### src/rtl/fp_mul_sched_if.sv
// Request, multiplier and result signals of the FP multiplier scheduler.
// The slave side is the scheduler; the master side is the surrounding core and multiplier.
interface fp_mul_sched_if #(
  parameter int TAGW = 5
);
  logic            flush;
  logic            req0_valid;
  logic            req0_ready;
  logic [31:0]     req0_a;
  logic [31:0]     req0_b;
  logic [1:0]      req0_rm;
  logic [TAGW-1:0] req0_tag;
  logic            req1_valid;
  logic            req1_ready;
  logic [31:0]     req1_a;
  logic [31:0]     req1_b;
  logic [1:0]      req1_rm;
  logic [TAGW-1:0] req1_tag;
  logic            mul_en;
  logic [31:0]     mul_a;
  logic [31:0]     mul_b;
  logic [1:0]      mul_rm;
  logic [31:0]     mul_s;
  logic            res_valid;
  logic            res_ready;
  logic [31:0]     res_data;
  logic [TAGW-1:0] res_tag;
  logic            res_src;
  logic            busy;

  modport master (
    output flush,
    output req0_valid, req0_a, req0_b, req0_rm, req0_tag,
    input  req0_ready,
    output req1_valid, req1_a, req1_b, req1_rm, req1_tag,
    input  req1_ready,
    input  mul_en, mul_a, mul_b, mul_rm,
    output mul_s,
    input  res_valid, res_data, res_tag, res_src, busy,
    output res_ready
  );

  modport slave (
    input  flush,
    input  req0_valid, req0_a, req0_b, req0_rm, req0_tag,
    output req0_ready,
    input  req1_valid, req1_a, req1_b, req1_rm, req1_tag,
    output req1_ready,
    output mul_en, mul_a, mul_b, mul_rm,
    input  mul_s,
    output res_valid, res_data, res_tag, res_src, busy,
    input  res_ready
  );
endinterface

### src/rtl/fp_mul_sched.sv
// Two-requester round-robin issue scheduler for a shared DEPTH-stage FP multiplier.
// Carries valid/tag/source sideband in lockstep with the multiplier pipe.
module fp_mul_sched #(
  parameter int DEPTH = 3,
  parameter int TAGW  = 5
) (
  input  logic         clk,
  input  logic         rst,
  fp_mul_sched_if.slave io_bus
);

  logic [DEPTH:1]  r_v;
  logic [DEPTH:1]  r_src;
  logic [TAGW-1:0] r_tag [1:DEPTH];
  logic            r_ptr;
  logic [31:0]     r_a;
  logic [31:0]     r_b;
  logic [1:0]      r_rm;

  logic            w_advance;
  logic            w_open;
  logic            w_grant0;
  logic            w_grant1;
  logic            w_ready0;
  logic            w_ready1;
  logic            w_issue;
  logic [31:0]     w_mul_a;
  logic [31:0]     w_mul_b;
  logic [1:0]      w_mul_rm;
  logic [TAGW-1:0] w_tag;

  // r_ptr names the requester granted last; the other one wins a tie.
  assign w_advance = ~r_v[DEPTH] | io_bus.res_ready;
  assign w_grant0  = io_bus.req0_valid & (~io_bus.req1_valid | r_ptr);
  assign w_grant1  = io_bus.req1_valid & (~io_bus.req0_valid | ~r_ptr);
  assign w_open    = w_advance & ~io_bus.flush & ~rst;
  assign w_ready0  = w_open & w_grant0;
  assign w_ready1  = w_open & w_grant1;
  assign w_issue   = w_ready0 | w_ready1;

  // NOTE: every output of a combinational block gets a default first so no latch is inferred.
  always_comb begin
    w_mul_a  = r_a;
    w_mul_b  = r_b;
    w_mul_rm = r_rm;
    w_tag    = io_bus.req0_tag;
    if (w_ready1) begin
      w_mul_a  = io_bus.req1_a;
      w_mul_b  = io_bus.req1_b;
      w_mul_rm = io_bus.req1_rm;
      w_tag    = io_bus.req1_tag;
    end else if (w_ready0) begin
      w_mul_a  = io_bus.req0_a;
      w_mul_b  = io_bus.req0_b;
      w_mul_rm = io_bus.req0_rm;
    end
  end

  // NOTE: sequential state uses non-blocking assignments so every stage samples pre-edge values.
  always_ff @(posedge clk or posedge rst) begin
    if (rst) begin
      r_v   <= '0;
      r_src <= '0;
      for (int k = 1; k <= DEPTH; k++) r_tag[k] <= '0;
    end else if (io_bus.flush) begin
      r_v <= '0;
    end else if (w_advance) begin
      r_v[1]   <= w_issue;
      r_src[1] <= w_ready1;
      r_tag[1] <= w_tag;
      for (int k = 2; k <= DEPTH; k++) begin
        r_v[k]   <= r_v[k-1];
        r_src[k] <= r_src[k-1];
        r_tag[k] <= r_tag[k-1];
      end
    end
  end

  // Last issued operands are held so the multiplier input stays stable across stalls.
  always_ff @(posedge clk or posedge rst) begin
    if (rst) begin
      r_ptr <= 1'b1;
      r_a   <= '0;
      r_b   <= '0;
      r_rm  <= '0;
    end else if (w_issue) begin
      r_ptr <= w_ready1;
      r_a   <= w_mul_a;
      r_b   <= w_mul_b;
      r_rm  <= w_mul_rm;
    end
  end

  assign io_bus.req0_ready = w_ready0;
  assign io_bus.req1_ready = w_ready1;
  assign io_bus.mul_en     = w_advance;
  assign io_bus.mul_a      = w_mul_a;
  assign io_bus.mul_b      = w_mul_b;
  assign io_bus.mul_rm     = w_mul_rm;
  assign io_bus.res_valid  = r_v[DEPTH];
  assign io_bus.res_data   = io_bus.mul_s;
  assign io_bus.res_tag    = r_tag[DEPTH];
  assign io_bus.res_src    = r_src[DEPTH];
  assign io_bus.busy       = |r_v;

endmodule
### src/flat_wrapper.sv
// flat-port wrapper written by rule: the top's interface ports become plain ports
module fp_mul_sched_flat 
#(
  parameter int DEPTH = 3,
  parameter int TAGW  = 5
)
  (clk, rst, io_bus_flush, io_bus_req0_valid, io_bus_req0_a, io_bus_req0_b, io_bus_req0_rm, io_bus_req0_tag, io_bus_req0_ready, io_bus_req1_valid, io_bus_req1_a, io_bus_req1_b, io_bus_req1_rm, io_bus_req1_tag, io_bus_req1_ready, io_bus_mul_en, io_bus_mul_a, io_bus_mul_b, io_bus_mul_rm, io_bus_mul_s, io_bus_res_valid, io_bus_res_data, io_bus_res_tag, io_bus_res_src, io_bus_busy, io_bus_res_ready);
  fp_mul_sched_if #(.TAGW(TAGW)) io_bus_i ();
  input  logic clk;
  input  logic rst;
  input wire logic [$bits(io_bus_i.flush)-1:0] io_bus_flush;
  input wire logic [$bits(io_bus_i.req0_valid)-1:0] io_bus_req0_valid;
  input wire logic [$bits(io_bus_i.req0_a)-1:0] io_bus_req0_a;
  input wire logic [$bits(io_bus_i.req0_b)-1:0] io_bus_req0_b;
  input wire logic [$bits(io_bus_i.req0_rm)-1:0] io_bus_req0_rm;
  input wire logic [$bits(io_bus_i.req0_tag)-1:0] io_bus_req0_tag;
  output wire logic [$bits(io_bus_i.req0_ready)-1:0] io_bus_req0_ready;
  input wire logic [$bits(io_bus_i.req1_valid)-1:0] io_bus_req1_valid;
  input wire logic [$bits(io_bus_i.req1_a)-1:0] io_bus_req1_a;
  input wire logic [$bits(io_bus_i.req1_b)-1:0] io_bus_req1_b;
  input wire logic [$bits(io_bus_i.req1_rm)-1:0] io_bus_req1_rm;
  input wire logic [$bits(io_bus_i.req1_tag)-1:0] io_bus_req1_tag;
  output wire logic [$bits(io_bus_i.req1_ready)-1:0] io_bus_req1_ready;
  output wire logic [$bits(io_bus_i.mul_en)-1:0] io_bus_mul_en;
  output wire logic [$bits(io_bus_i.mul_a)-1:0] io_bus_mul_a;
  output wire logic [$bits(io_bus_i.mul_b)-1:0] io_bus_mul_b;
  output wire logic [$bits(io_bus_i.mul_rm)-1:0] io_bus_mul_rm;
  input wire logic [$bits(io_bus_i.mul_s)-1:0] io_bus_mul_s;
  output wire logic [$bits(io_bus_i.res_valid)-1:0] io_bus_res_valid;
  output wire logic [$bits(io_bus_i.res_data)-1:0] io_bus_res_data;
  output wire logic [$bits(io_bus_i.res_tag)-1:0] io_bus_res_tag;
  output wire logic [$bits(io_bus_i.res_src)-1:0] io_bus_res_src;
  output wire logic [$bits(io_bus_i.busy)-1:0] io_bus_busy;
  input wire logic [$bits(io_bus_i.res_ready)-1:0] io_bus_res_ready;
  assign io_bus_i.flush = io_bus_flush;
  assign io_bus_i.req0_valid = io_bus_req0_valid;
  assign io_bus_i.req0_a = io_bus_req0_a;
  assign io_bus_i.req0_b = io_bus_req0_b;
  assign io_bus_i.req0_rm = io_bus_req0_rm;
  assign io_bus_i.req0_tag = io_bus_req0_tag;
  assign io_bus_req0_ready = io_bus_i.req0_ready;
  assign io_bus_i.req1_valid = io_bus_req1_valid;
  assign io_bus_i.req1_a = io_bus_req1_a;
  assign io_bus_i.req1_b = io_bus_req1_b;
  assign io_bus_i.req1_rm = io_bus_req1_rm;
  assign io_bus_i.req1_tag = io_bus_req1_tag;
  assign io_bus_req1_ready = io_bus_i.req1_ready;
  assign io_bus_mul_en = io_bus_i.mul_en;
  assign io_bus_mul_a = io_bus_i.mul_a;
  assign io_bus_mul_b = io_bus_i.mul_b;
  assign io_bus_mul_rm = io_bus_i.mul_rm;
  assign io_bus_i.mul_s = io_bus_mul_s;
  assign io_bus_res_valid = io_bus_i.res_valid;
  assign io_bus_res_data = io_bus_i.res_data;
  assign io_bus_res_tag = io_bus_i.res_tag;
  assign io_bus_res_src = io_bus_i.res_src;
  assign io_bus_busy = io_bus_i.busy;
  assign io_bus_i.res_ready = io_bus_res_ready;
  fp_mul_sched #(.DEPTH(DEPTH), .TAGW(TAGW)) u_core (.clk(clk), .rst(rst), .io_bus(io_bus_i));
endmodule
### config.mk
export PLATFORM = asap7
export DESIGN_NAME = fp_mul_sched_flat
export DESIGN_NICKNAME = d
export VERILOG_FILES = /design/src/rtl/fp_mul_sched_if.sv /design/src/rtl/fp_mul_sched.sv /design/src/flat_wrapper.sv
export SDC_FILE = /design/constraint.sdc
export NUM_CORES = 1
export LEC_CHECK = 0
export BUFFER_PORTS_ARGS = -buffer_cell BUFx3_ASAP7_75t_R
export CAP_MARGIN = 10
export CORE_ASPECT_RATIO = 0.6
export CORE_UTILIZATION = 44
export CORNER = TC
export DETAILED_ROUTE_END_ITERATION = 10
export PLACE_DENSITY = 0.81
export SYNTH_ARGS = -nofsm -noshare
export SYNTH_HDL_FRONTEND = slang
export SYNTH_SLANG_ARGS = --single-unit
### constraint.sdc
# times in ps, capacitances in fF
create_clock -name clk -period 610 [get_ports clk]
set_input_delay 30.5 -clock clk [delete_from_list [all_inputs] [get_ports clk]]
set_output_delay 30.5 -clock clk [all_outputs]
set_load 1 [all_outputs]
### asap7_excerpts/config.mk
# Some lines of asap7/config.mk
# The design's config.mk overrides what is set with ?=.
export DONT_USE_CELLS          = *x1p*_ASAP7* *xp*_ASAP7*
export DONT_USE_CELLS          += SDF* ICG*
export IO_PLACER_H             ?= M4
export IO_PLACER_V             ?= M5
export MIN_ROUTING_LAYER       ?= M2
export MIN_CLK_ROUTING_LAYER   ?= M4
export MAX_ROUTING_LAYER       ?= M7
### asap7_excerpts/tech.lef
# Some lines of asap7/lef/asap7_tech_1x_201209.lef
LAYER M2
  TYPE ROUTING ;
  DIRECTION HORIZONTAL ;
  WIDTH 0.018 ;
  PITCH 0.045 0.036 ;
END M2
LAYER M3
  TYPE ROUTING ;
  DIRECTION VERTICAL ;
  PITCH 0.036 ;
  WIDTH 0.018 ;
END M3
LAYER M4
  TYPE ROUTING ;
  DIRECTION HORIZONTAL ;
  PITCH 0.048 ;
  WIDTH 0.024 ;
END M4
LAYER M5
  TYPE ROUTING ;
  DIRECTION VERTICAL ;
  PITCH 0.048 ;
  WIDTH 0.024 ;
END M5
LAYER M6
  TYPE ROUTING ;
  DIRECTION HORIZONTAL ;
  PITCH 0.064 ;
  WIDTH 0.032 ;
END M6
LAYER M7
  TYPE ROUTING ;
  DIRECTION VERTICAL ;
  PITCH 0.064 ;
  WIDTH 0.032 ;
  TYPE ROUTING ;
  DIRECTION VERTICAL ;
END M7
# Some lines of asap7/lef/asap7sc7p5t_28_R_1x_220121a.lef
SITE asap7sc7p5t
  CLASS CORE ;
  SIZE 0.054 BY 0.270 ;
END asap7sc7p5t
### asap7_excerpts/setRC.tcl
# Some lines of asap7/setRC.tcl
# kohm/um and fF/um, for estimates until the routed wires are extracted.
set_layer_rc -layer M2 -resistance 4.62311E-02 -capacitance 1.84542E-01
set_layer_rc -layer M3 -resistance 3.63251E-02 -capacitance 1.53955E-01
set_layer_rc -layer M4 -resistance 2.03083E-02 -capacitance 1.89434E-01
set_layer_rc -layer M5 -resistance 1.93005E-02 -capacitance 1.71593E-01
set_layer_rc -layer M6 -resistance 1.18619E-02 -capacitance 1.76146E-01
set_layer_rc -layer M7 -resistance 1.25311E-02 -capacitance 1.47030E-01
set_wire_rc -signal -resistance 3.23151E-02 -capacitance 1.73323E-01
set_wire_rc -clock -resistance 5.13971E-02 -capacitance 1.44549E-01
### asap7_excerpts/cells.lib
/* Excerpt of the cell library that the flow read, with its values unchanged. It holds, for a
   selection of cell families, the type with the most instances after synthesis of run 1. It also
   covers part of the worst setup path after layout of run 1. Some of that path's arcs have their
   delay table, with only the index points near the path's slews and loads. Further tables are
   examples, with their first few index points only. All files have the units and conditions of the
   first. Other cells, attributes and tables are omitted. */
/* asap7/lib/NLDM/asap7sc7p5t_AO_RVT_TT_nldm_211120.lib.gz */
library (asap7sc7p5t_AO_RVT_TT_nldm_211120) {
  delay_model : table_lookup;
  capacitive_load_unit (1,ff);
  leakage_power_unit : "1pW";
  time_unit : "1ps";
  voltage_unit : "1V";
  nom_temperature : 25;
  nom_voltage : 0.7;
  operating_conditions (PVT_0P7V_25C) {
    process : 1;
    temperature : 25;
    voltage : 0.7;
  }
  power_lut_template (power_template_7x7_x1) {
    variable_1 : input_transition_time;
    variable_2 : total_output_net_capacitance;
  }
  cell (AOI22x1_ASAP7_75t_R) {
    area : 0.1458;
    leakage_power () {
      value : 176.342;
    }
    pin (Y) {
      direction : output;
      function : "(!A1 * !B1) + (!A1 * !B2) + (!A2 * !B1) + (!A2 * !B2)";
      internal_power () {
        related_pin : "B2";
        when : "(!A1 * !A2 * B1)";
        rise_power (power_template_7x7_x1) {
          index_1 ("5, 10, 20");
          index_2 ("0.72, 1.44, 2.88");
          values ( \
            "0.435391, 0.439499, 0.443185", \
            "0.427013, 0.432097, 0.437445", \
            "0.419642, 0.423895, 0.429338" \
          );
        }
      }
    }
    pin (A1) {
      direction : input;
      capacitance : 1.07125;
    }
    pin (A2) {
      direction : input;
      capacitance : 1.20547;
    }
    pin (B1) {
      direction : input;
      capacitance : 0.977455;
    }
    pin (B2) {
      direction : input;
      capacitance : 1.12135;
    }
  }
}
/* asap7/lib/NLDM/asap7sc7p5t_INVBUF_RVT_TT_nldm_220122.lib.gz */
library (asap7sc7p5t_INVBUF_RVT_TT_nldm_211120) {
  lu_table_template (delay_template_7x7_x1) {
    variable_1 : input_net_transition;
    variable_2 : total_output_net_capacitance;
  }
  cell (BUFx10_ASAP7_75t_R) {
    area : 0.20412;
    pin (Y) {
      direction : output;
      function : "A";
      timing () {
        related_pin : "A";
        timing_sense : positive_unate;
        timing_type : combinational;
        cell_fall (delay_template_7x7_x1) {
          index_1 ("20, 40");
          index_2 ("92.16, 184.32");
          values ( \
            "59.3371, 90.3602", \
            "66.3514, 97.2964" \
          );
        }
      }
    }
    pin (A) {
      direction : input;
      capacitance : 1.20694;
    }
  }
  cell (BUFx2_ASAP7_75t_R) {
    area : 0.0729;
    leakage_power () {
      value : 136.426;
    }
    pin (Y) {
      direction : output;
      function : "A";
    }
    pin (A) {
      direction : input;
      capacitance : 0.534279;
    }
  }
  cell (INVx3_ASAP7_75t_R) {
    area : 0.0729;
    pin (Y) {
      direction : output;
      function : "!A";
      timing () {
        related_pin : "A";
        timing_sense : negative_unate;
        timing_type : combinational;
        cell_rise (delay_template_7x7_x1) {
          index_1 ("20, 40");
          index_2 ("5.76, 11.52, 23.04");
          values ( \
            "17.0909, 24.6852, 39.9343", \
            "23.2044, 32.3012, 47.6313" \
          );
        }
      }
    }
    pin (A) {
      direction : input;
      capacitance : 1.76686;
    }
  }
}
/* asap7/lib/NLDM/asap7sc7p5t_OA_RVT_TT_nldm_211120.lib.gz */
library (asap7sc7p5t_OA_RVT_TT_nldm_211120) {
  cell (OAI22x1_ASAP7_75t_R) {
    area : 0.1458;
    leakage_power () {
      value : 175.944;
    }
    pin (Y) {
      direction : output;
      function : "(!A1 * !A2) + (!B1 * !B2)";
    }
    pin (A1) {
      direction : input;
      capacitance : 1.07027;
    }
    pin (A2) {
      direction : input;
      capacitance : 1.2082;
    }
    pin (B1) {
      direction : input;
      capacitance : 0.978748;
    }
    pin (B2) {
      direction : input;
      capacitance : 1.12179;
    }
  }
}
/* asap7/lib/NLDM/asap7sc7p5t_SEQ_RVT_TT_nldm_220123.lib */
library (asap7sc7p5t_SEQ_RVT_TT_nldm_220123) {
  lu_table_template (delay_template_7x7) {
    variable_1 : input_net_transition;
    variable_2 : total_output_net_capacitance;
  }
  power_lut_template (passive_power_template_7x1) {
    variable_1 : input_transition_time;
  }
  cell (DFFASRHQNx1_ASAP7_75t_R) {
    area : 0.37908;
    leakage_power () {
      value : 288.555;
    }
    pin (QN) {
      direction : output;
      function : "IQN";
      timing () {
        related_pin : "CLK";
        timing_sense : non_unate;
        timing_type : rising_edge;
        cell_rise (delay_template_7x7) {
          index_1 ("10, 20, 40, 80");
          index_2 ("2.88, 5.76, 11.52");
          values ( \
            "66.7304, 80.8384, 105.117", \
            "70.0939, 84.197, 108.496", \
            "75.668, 89.7751, 114.05", \
            "83.5705, 97.6775, 121.97" \
          );
        }
      }
    }
    pin (CLK) {
      direction : input;
      capacitance : 0.462899;
      internal_power () {
        when : "(!D * !RESETN * !SETN * !QN)";
        rise_power (passive_power_template_7x1) {
          index_1 ("5, 10, 20");
          values ( \
            "0.267014, 0.264108, 0.259228" \
          );
        }
      }
    }
    pin (D) {
      direction : input;
      capacitance : 0.561679;
    }
    pin (RESETN) {
      direction : input;
      capacitance : 0.73979;
    }
    pin (SETN) {
      direction : input;
      capacitance : 1.07945;
    }
    ff (IQN,IQNN) {
      clear : "!SETN";
      clocked_on : "CLK";
      next_state : "!D";
      preset : "!RESETN";
    }
  }
}
/* asap7/lib/NLDM/asap7sc7p5t_SIMPLE_RVT_TT_nldm_211120.lib.gz */
library (asap7sc7p5t_SIMPLE_RVT_TT_nldm_211120) {
  lu_table_template (delay_template_7x7_x1) {
    variable_1 : input_net_transition;
    variable_2 : total_output_net_capacitance;
  }
  cell (NOR2x2_ASAP7_75t_R) {
    area : 0.1458;
    pin (Y) {
      direction : output;
      function : "(!A * !B)";
      timing () {
        related_pin : "A";
        timing_sense : negative_unate;
        timing_type : combinational;
        cell_fall (delay_template_7x7_x1) {
          index_1 ("40, 80, 160");
          index_2 ("2.88, 5.76");
          values ( \
            "21.9103, 27.9938", \
            "29.2631, 37.7358", \
            "39.7277, 51.1371" \
          );
        }
      }
    }
    pin (A) {
      direction : input;
      capacitance : 1.93079;
    }
    pin (B) {
      direction : input;
      capacitance : 2.05083;
    }
  }
}
Yosys cells after proc, flatten, opt, wreduce, memory -nomap -nowiden
Index checks and enable logic that the tools add are counted.
W data, S select, Z words.
Word-level totals
  input port bits: 180
  flip-flop bits (word level): 88
  output and inout port bits: 109
  logic and storage cells: 37
Cells by class
  reduce and logical (&&, ||, !) cells: 3
  bitwise operators: 16
  multiplexer cells: 9
Operators with widths (count)
  $mux W32: 4
  $and A1 B1 Y1: 6
  $mux W3: 2
  $not A1 Y1: 6
  $mux W5: 1
  $mux W2: 2
  $or A1 B1 Y1: 4
  $reduce_or A3 Y1: 1
  $reduce_and A2 Y1: 1
  $reduce_bool A2 Y1: 1

Depth between registers and ports, before layout
Gate-level depths: netlist of run 1.
  depth in word-level cells: 8
  depth in mapped cells: 9

Worst setup path after synthesis of run 1
OpenSTA, ideal clock, no wires.
  path kind: input -> output
  start point: in rst
  end point: out io_bus_mul_b[10]
  path buffers: 4
  data required time: 579.5 ps
  stages on the path: 8
  path slack: 79.9 ps
  arrival time: 499.6 ps
  cells stage by stage: INVx1 -> AND3x1 -> BUFx3 -> OAI21x1 -> BUFx6f -> BUFx12f -> BUFx12f -> AOI22x1
Between the ends
  longest elaborated chain between the ends: 5
  elaborated cells on any way between the ends: 6
  classes of those cells: mux (2); bitwise (4)
RTL lines
  start, declared: line flat_wrapper.sv:10  | input logic rst;
  $not A1 Y1 (*): line fp_mul_sched.sv:36  | assign w_open = w_advance & ~io_bus.flush & ~rst;
  $and A1 B1 Y1 (*): line fp_mul_sched.sv:36
  $and A1 B1 Y1: line fp_mul_sched.sv:37  | assign w_ready0 = w_open & w_grant0;
  $mux W32: line fp_mul_sched.sv:52  | end else if (w_ready0) begin
  $mux W32 (*): line fp_mul_sched.sv:47  | if (w_ready1) begin
  end, declared: line flat_wrapper.sv:26  | output wire logic [$bits(io_bus_i.mul_b)-1:0] io_bus_mul_b;
Mark *: on every way between the ends. The rest lies on a longest branch, timed or not.

Worst setup path after layout of run 1
  start point: reg u_core.r_v[3] (netlist name)
  end point: out io_bus_mul_b[15]
Between the ends
  longest elaborated chain between the ends: 7
  elaborated cells on any way between the ends: 8
  classes of those cells: mux (2); bitwise (6)
RTL lines
  start, declared: line fp_mul_sched.sv:12  | logic [DEPTH:1] r_v;
  start signal, assigned by index: line fp_mul_sched.sv:72  | r_v[k] <= r_v[k-1];
  $not A1 Y1 (*): line fp_mul_sched.sv:33  | assign w_advance = ~r_v[DEPTH] | io_bus.res_ready;
  $or A1 B1 Y1 (*): line fp_mul_sched.sv:33
  $and A1 B1 Y1 (*) (2 in a row): line fp_mul_sched.sv:36
  $and A1 B1 Y1: line fp_mul_sched.sv:37
  $mux W32: line fp_mul_sched.sv:52
  $mux W32 (*): line fp_mul_sched.sv:47
Marks and branches as above.

Use of the excerpt's cells after synthesis of run 1
Instances and area
  AOI22x1: count 132, area of all instances 19.246 um2
  DFFASRHQNx1: count 88, area of all instances 33.359 um2
  BUFx2: count 67, area of all instances 4.884 um2
  OAI22x1: count 66, area of all instances 9.623 um2
  NOR2x2: count 1, area of all instances 0.146 um2
  INVx3: count 1, area of all instances 0.073 um2
  types not in the excerpt (18): count 95, area of all instances 9.564 um2
  total: count 450, area of all instances 76.895 um2

Cell delays on the worst setup path of the routed design of run 1
With extracted wires. A load is pins plus wire; the timer also models wire resistance, so a delay can differ from the table's value at that load.
Start of the path
  path kind: register -> output
  launch clock arrival: 64.0 ps
Arc by arc
  DFFASRHQNx1: pins CLK->QN, edges rise->rise, wire delay to the input 0.0 ps, input slew 26.2 ps, fanout 3, load capacitance 3.38 fF, arc delay 74.1 ps
  NOR2x2: pins A->Y, edges rise->fall, wire delay to the input 0.4 ps, input slew 44.4 ps, fanout 3, load capacitance 3.55 fF, arc delay 24.1 ps
  INVx3: pins A->Y, edges fall->rise, wire delay to the input 0.4 ps, input slew 25.1 ps, fanout 8, load capacitance 5.91 fF, arc delay 18.7 ps
  AND3x1: pins C->Y, edges rise->rise, wire delay to the input 0.4 ps, input slew 23.3 ps, fanout 2, load capacitance 2.75 fF, arc delay 36.1 ps
  OAI21x1: pins B->Y, edges rise->fall, wire delay to the input 0.1 ps, input slew 32.2 ps, fanout 2, load capacitance 2.05 fF, arc delay 19.8 ps
  BUFx10: pins A->Y, edges fall->fall, wire delay to the input 0.1 ps, input slew 22.8 ps, fanout 106, load capacitance 140.93 fF, arc delay 40.3 ps
  AOI22x1: pins A2->Y, edges fall->rise, wire delay to the input 110.4 ps, input slew 349.8 ps, fanout 1, load capacitance 0.92 fF, arc delay 52.1 ps
  BUFx3: pins A->Y, edges rise->rise, wire delay to the input 0.1 ps, input slew 62.8 ps, fanout 1, load capacitance 1.24 fF, arc delay 29.3 ps
End of the path
  arrival time: 470.5 ps
  data required time: 579.5 ps
  path slack: 109.0 ps

==> metrics.txt, run 1 <==
crit path capture type primary output; Die Area ~230 sq um; routed wl M4 293 um; Max-slew headroom -13.8%; Tcrit/Tclk final a little over 80%; Worst-path clk slew around 26 ps; DRT iter0 DRCs around 190; Final ANT Viol Nets 0; Final Skew between 4 and 5 ps; max_cap viols 0; pin count of the biggest net entering global routing 134; Crit path required time roughly 580 ps; ys flop type DFFASRHQNx1; drt wl/cell 2.20 um; area leader, netlist DFFASRHQNx1; post-route minimum period ~500 ps; critical path peak fanout ~110; Crit Path Category reg2out; CTS Buffer Depth 2; Fmax 2000 MHz; number of buffers added on ports roughly 220; number of global-route vias before repair ~6,300; CTS root buffer BUFx4; Worst Max-Slew Pin Slew roughly 360 ps; layout net count a little over 1,000; setup TNS 0 ps; DR top layer M6; vias per cell between 7 and 8; endpoints failing setup 0; Die Span Y between 10 and 15 um; worst path arrival time 470 ps; clock net sink count between 80 and 90; hold_ws between 4 and 5 ps; CTS HTree Levels 3; pins over their slew limit 50; post-synthesis cell count between 400 and 500; synth warn 1; first-pass GRT wire length roughly 3200 um; RSZ-0062 raised after global routing false; status complete, but fails checks; worst vdd rail ir drop about 0.0015 V; most frequent cell after synthesis AOI22x1; Area contributors post-synth DFFASRHQNx1, AOI22x1, OAI22x1; First-pass DRT Iterations 4; Std-Cell Rows 37; initial core utilization between 40 and 50%; GRT Total Usage 10.3%; Final GP Congestion approximately 0.56; post-cts resize count 0; min-delay worst type in2reg; n_diodes 0; Core Area around 170 sq um; IO Pins slightly below 300; Num CTS Buffers 9; PD cells a little over 5000 mW/mm^2; DRC viols 0; final WL between 2000 and 2500 um; slowest CP cell DFFASRHQNx1; Syn Std Cell Area a little under 80 sq um; Async SR Flop Fraction 100%; most frequent cells after synthesis AOI22x1, DFFASRHQNx1, BUFx2; Layout area overhead 39.3%; Hold Vio Cnt, Final 0; Clock Latency Late Sink 65 ps; Synth cell types 24; crit-path cells NOR2x2 -> INVx3 -> AND3x1 -> OAI21x1 -> BUFx10 -> AOI22x1 -> BUFx3; crit-path max cell delay 74 ps; Critical Path Start u_core.r_v[3]$_DFFE_PP0P_; Vias ~6,700; r2r startpoint u_core.r_v[3]$_DFFE_PP0P_; Die Width about 19 um; Crit path max-delay family buffers and inverters; failing checks max-slew violations; Leakage Power a little under 80 nW; Final HPWL DP approximately 1400 um; wire length on M2 roughly 720 um; Buf/Inv on CP 3; clock tree from TritonCTS done; area share of the largest cell type after synthesis between 40% and 50%; M3 wire length a little under 900 um; register bit count reported by yosys between 80 and 90; syn_area_per_cell 0.171 sq um; register area share after synthesis a little over two fifths; layout cell share with drive strength beyond 1 roughly 49%; total power approximately 0.00055 W; global route overflow 0; Hold Crit Start io_bus_flush; critical path startpoint category register
[through the flow]
step,instances,worst slack (ps),utilization (%),area (sq um)
global placement,758,246,56.2,95.5
CTS,910,184,63.0,107
floorplan,537,79.9,-,80.7
global route,910,114,63.0,107
finish,910,109,63.0,107
detailed placement,758,242,56.2,95.5
[cells in the final DEF, fill, tap and decap left out, types with 3 or more instances in the layout]
cell type    count
BUFx2          137
OA211x2          7
BUFx4            9
OAI22x1         66
OA21x2          12
OR4x1            5
INVx3            4
AND3x1           3
INVx1           17
DFFASRHQNx1     88
BUFx3          230
NAND2x1         13
AOI22x1        132
OR3x1            7
TIEHIx1         88
[where the power goes]
group,leakage [nW],internal [W],total (W),switching (W)
Combinational,59.8,0.000118,0.000222,0.000104
Clock,2.00,0.0000423,0.000100,0.0000581
Sequential,16.6,0.000195,0.000225,0.0000296
Total,78.4,0.000356,0.000548,0.000191
[worst reg2reg max path, stage by stage, from the launching register on]
cell,delay (ps)
DFFASRHQNx1,74
NOR2x2,24
INVx3,19
AND3x1,36
OAI21x1,20
BUFx10,40
AOI22x1,164
[flip-flops by register name, indices dropped and copies added, names as in the netlist]
name,flops
u_core.io_bus.res_tag,5
u_core.r_b,32
u_core.r_src,3
u_core.r_ptr,1
u_core.r_tag,10
u_core.r_v,3
u_core.r_a,32
u_core.r_rm,2
[logic make-up (layout without fill, tap and decap cells)]
| family | count (synthesis) | after routing | share of synthesized area (%) |
|---|---|---|---|
| flops | 88 | 88 | 43.4 |
| other cells | 1 | 88 | 0.0569 |
| simple gates | 34 | 34 | 4.11 |
| compound gates | 223 | 223 | 41.0 |
| buf+inv | 104 | 403 | 11.4 |
[timing repair]
action	in CTS	in global routing
hold buffers	136	0
setup endpoints to repair	0	0
setup buffers	0	0
hold endpoints to repair	105	0
[cell type report]
type / instances / area (sq um)
timing repair buffer: 368 / 30.4
sequential: 88 / 33.4
fill: 834 / 62.8
clock inverter: 4 / 0.335
clock buffer: 12 / 1.34
tap: 74 / 2.16
multi-input combinational: 257 / 34.7
tie: 88 / 3.85
inverter: 19 / 0.889
[routing by layer]
layer | vias to the layer above | track usage (%)
M6 | 0 | 0.372
M2 | 3563 | 24.4
M7 | - | 0
M3 | 588 | 18.8
M1 | 2370 | -
M5 | 22 | 2.74
M4 | 152 | 4.85
[final timing paths]
path                       cells past startpoint                                    to  slack (ps)
max in group asynchronous                      4              u_core.r_ptr$_DFFE_PP1P_         415
hold reg to reg                                1             u_core.r_b[3]$_DFFE_PP0P_          59
min in group asynchronous                      3  u_core.io_bus.res_tag[0]$_DFFE_PP0P_           9
setup reg to reg                               6            u_core.r_b[17]$_DFFE_PP0P_         206
setup / recovery                               7                      io_bus_mul_b[15]         109
hold / removal                                 4             u_core.r_v[1]$_DFFE_PP0P_           5
No activity file was read; power rests on OpenSTA's default activity.
==> run 2, diff against run 1 <==
ABC_AREA = 1   (was default)
PLACE_DENSITY = 0.76   (was 0.81)
clock period = 505 ps   (was 610 ps; I/O delays follow)
==> run 2 against run 1 <==
Effect of this change: the flow now finishes without violations; wire length is 17% higher; sequential share of layout area is 8.4 points lower; worst hold slack worse by 0.66 ps; first-iteration DRC count is 42% lower; largest power group is now combinational cells; sequential power is 3% higher; clock skew is 0.19 ps higher; critical path depth is 1 higher; combinational power is 50% higher; global-route usage is 1.6 points lower; worst setup slack worse by 35 ps; via count is 18% higher; synthesized cell count is 87% higher.
==> metrics.txt, run 2 <==
status completed; post-route cell area 147 sq um (+37%); layout net count 1,432 (+42%); number of global-route vias before repair 7,651 (+22%); Tcrit/Tclk final approximately 85%; max_cap viols 0 (unchanged); multi-input combinational cell area 63.0 sq um (+81%); Cell Area, Placed 134 sq um (+41%); Syn Std Cell Area 114 sq um (+48%); Num CTS Buffers 9 (unchanged); global route overflow 0 (unchanged); Worst-path clk slew 30 ps (+4 ps); layout cell share with drive strength beyond 1 43.4% (-5.7 points); clock tree from TritonCTS done; critical path startpoint category register; Crit path required time 480 ps (-100 ps); Area contributors post-synth DFFASRHQNx1, NOR3x2, NAND2x1; Post-CTS Hold Fix Bufs 145 (+6.6%); area share of the largest cell type after synthesis 29.3% (-14 points); PD cells 4670 mW/mm^2 (-8.6%); register bit count reported by yosys 88 (unchanged); reg-to-reg endpoint u_core.r_b[21]$_DFFE_PP0P_; endpoints failing setup 0 (unchanged); post-cts resize count 0 (unchanged); Core Area 252 sq um (+48%); Vias 7,867 (+18%); crit path capture type primary output; critical path peak fanout 30 (-72%); RSZ-0062 raised after global routing false; Worst Max-Slew Pin Slew 252 ps (-112 ps); ys flop type DFFASRHQNx1; CTS root buffer BUFx4; Crit Path Category reg2out; FF-to-FF path depth 8 (+2); post-route minimum period between 400 and 500 ps; pin count of the biggest net entering global routing 89 (-34%); Layout area overhead 28.7%; vias per cell 5.84 (-21%); Async SR Flop Fraction 100% (unchanged); Die Width 22.8 um (+20%); IO Pins 289 (unchanged); Final HPWL DP 1690 um (+20%); most frequent cells in the layout BUFx3, INVx1, NAND2x1, BUFx2; register area share after synthesis 29.3% (-14 points); fin util 58.3% (-4.8 points); Final GP Congestion 0.543 (-3.0%); Die Span Y 14.5 um (+18%); hold_ws 4.10 ps (-0.660 ps); most frequent cell after synthesis INVx1; first-pass GRT wire length 3700 um (+17%); pins over their slew limit 0 (-100%); post-synthesis cell count 843 (+87%); synth warn 1 (unchanged); Fmax 2320 MHz; r2r startpoint u_core.r_v[3]$_DFFE_PP0P_; Place WS 167 ps (-74.7 ps); area leader, netlist DFFASRHQNx1; Final ANT Viol Nets 0 (unchanged); fill count 1,253 (+50%); DRT iter0 DRCs 107 (-42%); GRT Total Usage 8.77% (-1.6 points); Leakage Power 103 nW (+32%); final worst slack 74.2 ps (-34.8 ps); Die Area 330 sq um (+41%); number of buffers added on ports 224 (unchanged); n_diodes 0 (unchanged); Max-slew headroom 21.1% (+35 points); worst vdd rail ir drop 0.00161 V (+9.7%); DRC viols 0 (unchanged); Clock Latency Late Sink 68 ps (+3 ps); setup TNS 0 ps (unchanged); FF+latch area 33.4 sq um (unchanged); clock net sink count 88 (unchanged); Final Skew 4.51 ps (+0.192 ps); commonest non-fill, non-tap cell in the layout BUFx3; Std-Cell Rows 45 (+22%); final WL 2340 um (+17%); Synth cell types 25 (+4.2%); Hold Vio Cnt, Final 0 (unchanged); Reg2Reg Setup Slack 160 ps (-46 ps); min-delay worst type in2async; setup repair bufs after CTS 0 (unchanged); First-pass DRT Iterations 4 (unchanged); worst path arrival time 406 ps (-65 ps); most frequent cells after synthesis INVx1, NAND2x1, DFFASRHQNx1; syn_area_per_cell 0.135 sq um (-21%); biggest regs u_core.r_a x32, u_core.r_b x32, u_core.r_tag x10; CTS Buffer Depth 2 (unchanged); drt wl/cell 1.73 um (-21%); initial core utilization 45.3% (about the same); CTS HTree Levels 3 (unchanged)
-- run 2: cell count changes in the layout (fill, tap and decap cells not counted), sizes merged, moves of 14 or more --
cell / before / now
AO21: 2 / 16
AOI22: 132 / 0
BUF: 380 / 397
INV: 23 / 227
NAND2: 14 / 200
NOR2: 3 / 76
NOR3: 0 / 133
OAI22: 66 / 0
-- run 2: stage by stage --
step,power [W],std cells
after global routing,0.000713,1347
after floorplan,0.000463,930
after CTS,0.000690,1345
final,0.000686,1347
after global placement,0.000549,1184
after detailed placement,0.000551,1184
-- run 2: worst max path at each step --
stage                                   start                to  slack (ps)  cells after the start
global placement    u_core.r_v[3]$_DFFE_PP0P_  io_bus_mul_a[25]         171                      8
finish              u_core.r_v[3]$_DFFE_PP0P_  io_bus_mul_b[21]          74                      8
CTS                 u_core.r_v[3]$_DFFE_PP0P_  io_bus_mul_a[27]          88                      8
global route        u_core.r_v[3]$_DFFE_PP0P_  io_bus_mul_rm[1]          63                      8
floorplan                                 rst  io_bus_mul_b[10]          15                      7
detailed placement  u_core.r_v[3]$_DFFE_PP0P_  io_bus_mul_a[25]         167                      8
-- run 2: logic make-up (layout without fill, tap and decap cells) --
kind of cell / after synthesis / in the layout / share of synthesized area [%]
simple gates: 420 / 420 / 51.8
flops: 88 / 88 / 29.3
other cells: 1 / 88 / 0.0384
compound gates: 37 / 37 / 3.39
buf+inv: 297 / 624 / 15.5
-- run 2: report_power, final --
group          switching [W]  total, W  internal [W]
Sequential         0.0000128  0.000231      0.000219
Clock              0.0000810  0.000121     0.0000402
Combinational       0.000183  0.000333      0.000150
-- run 2: metal layers --
| layer | vias up | track usage (%) | routed length (um) |
|---|---|---|---|
| M1 | 3082 | - | - |
| M2 | 4099 | 20.7 | 868 |
| M3 | 482 | 15.6 | 1010 |
| M4 | 160 | 3.86 | 312 |
| M5 | 40 | 2.75 | 123 |
| M6 | 4 | 0.796 | 20 |
| M7 | - | 0 | 0 |
-- run 2: cell type report --
class                   count  share of cell area [%]
clock inverters             7                   0.467
multi-input cells         457                    42.9
tie cells                  88                    2.62
clock buffers               9                   0.626
inverters                 220                    6.61
repair buffers            388                    22.3
flip-flops and latches     88                    22.7
well taps                  90                    1.79
-- run 2: worst max-delay path, cell delays in order (launching register included) --
cell and delay, ps:
DFFASRHQNx1 75, INVx3 18, AOI21x1 19, NAND2x2 46, BUFx10 57, NOR3x1 40
NOR2x2 20, NAND2x1 10, BUFx3 18
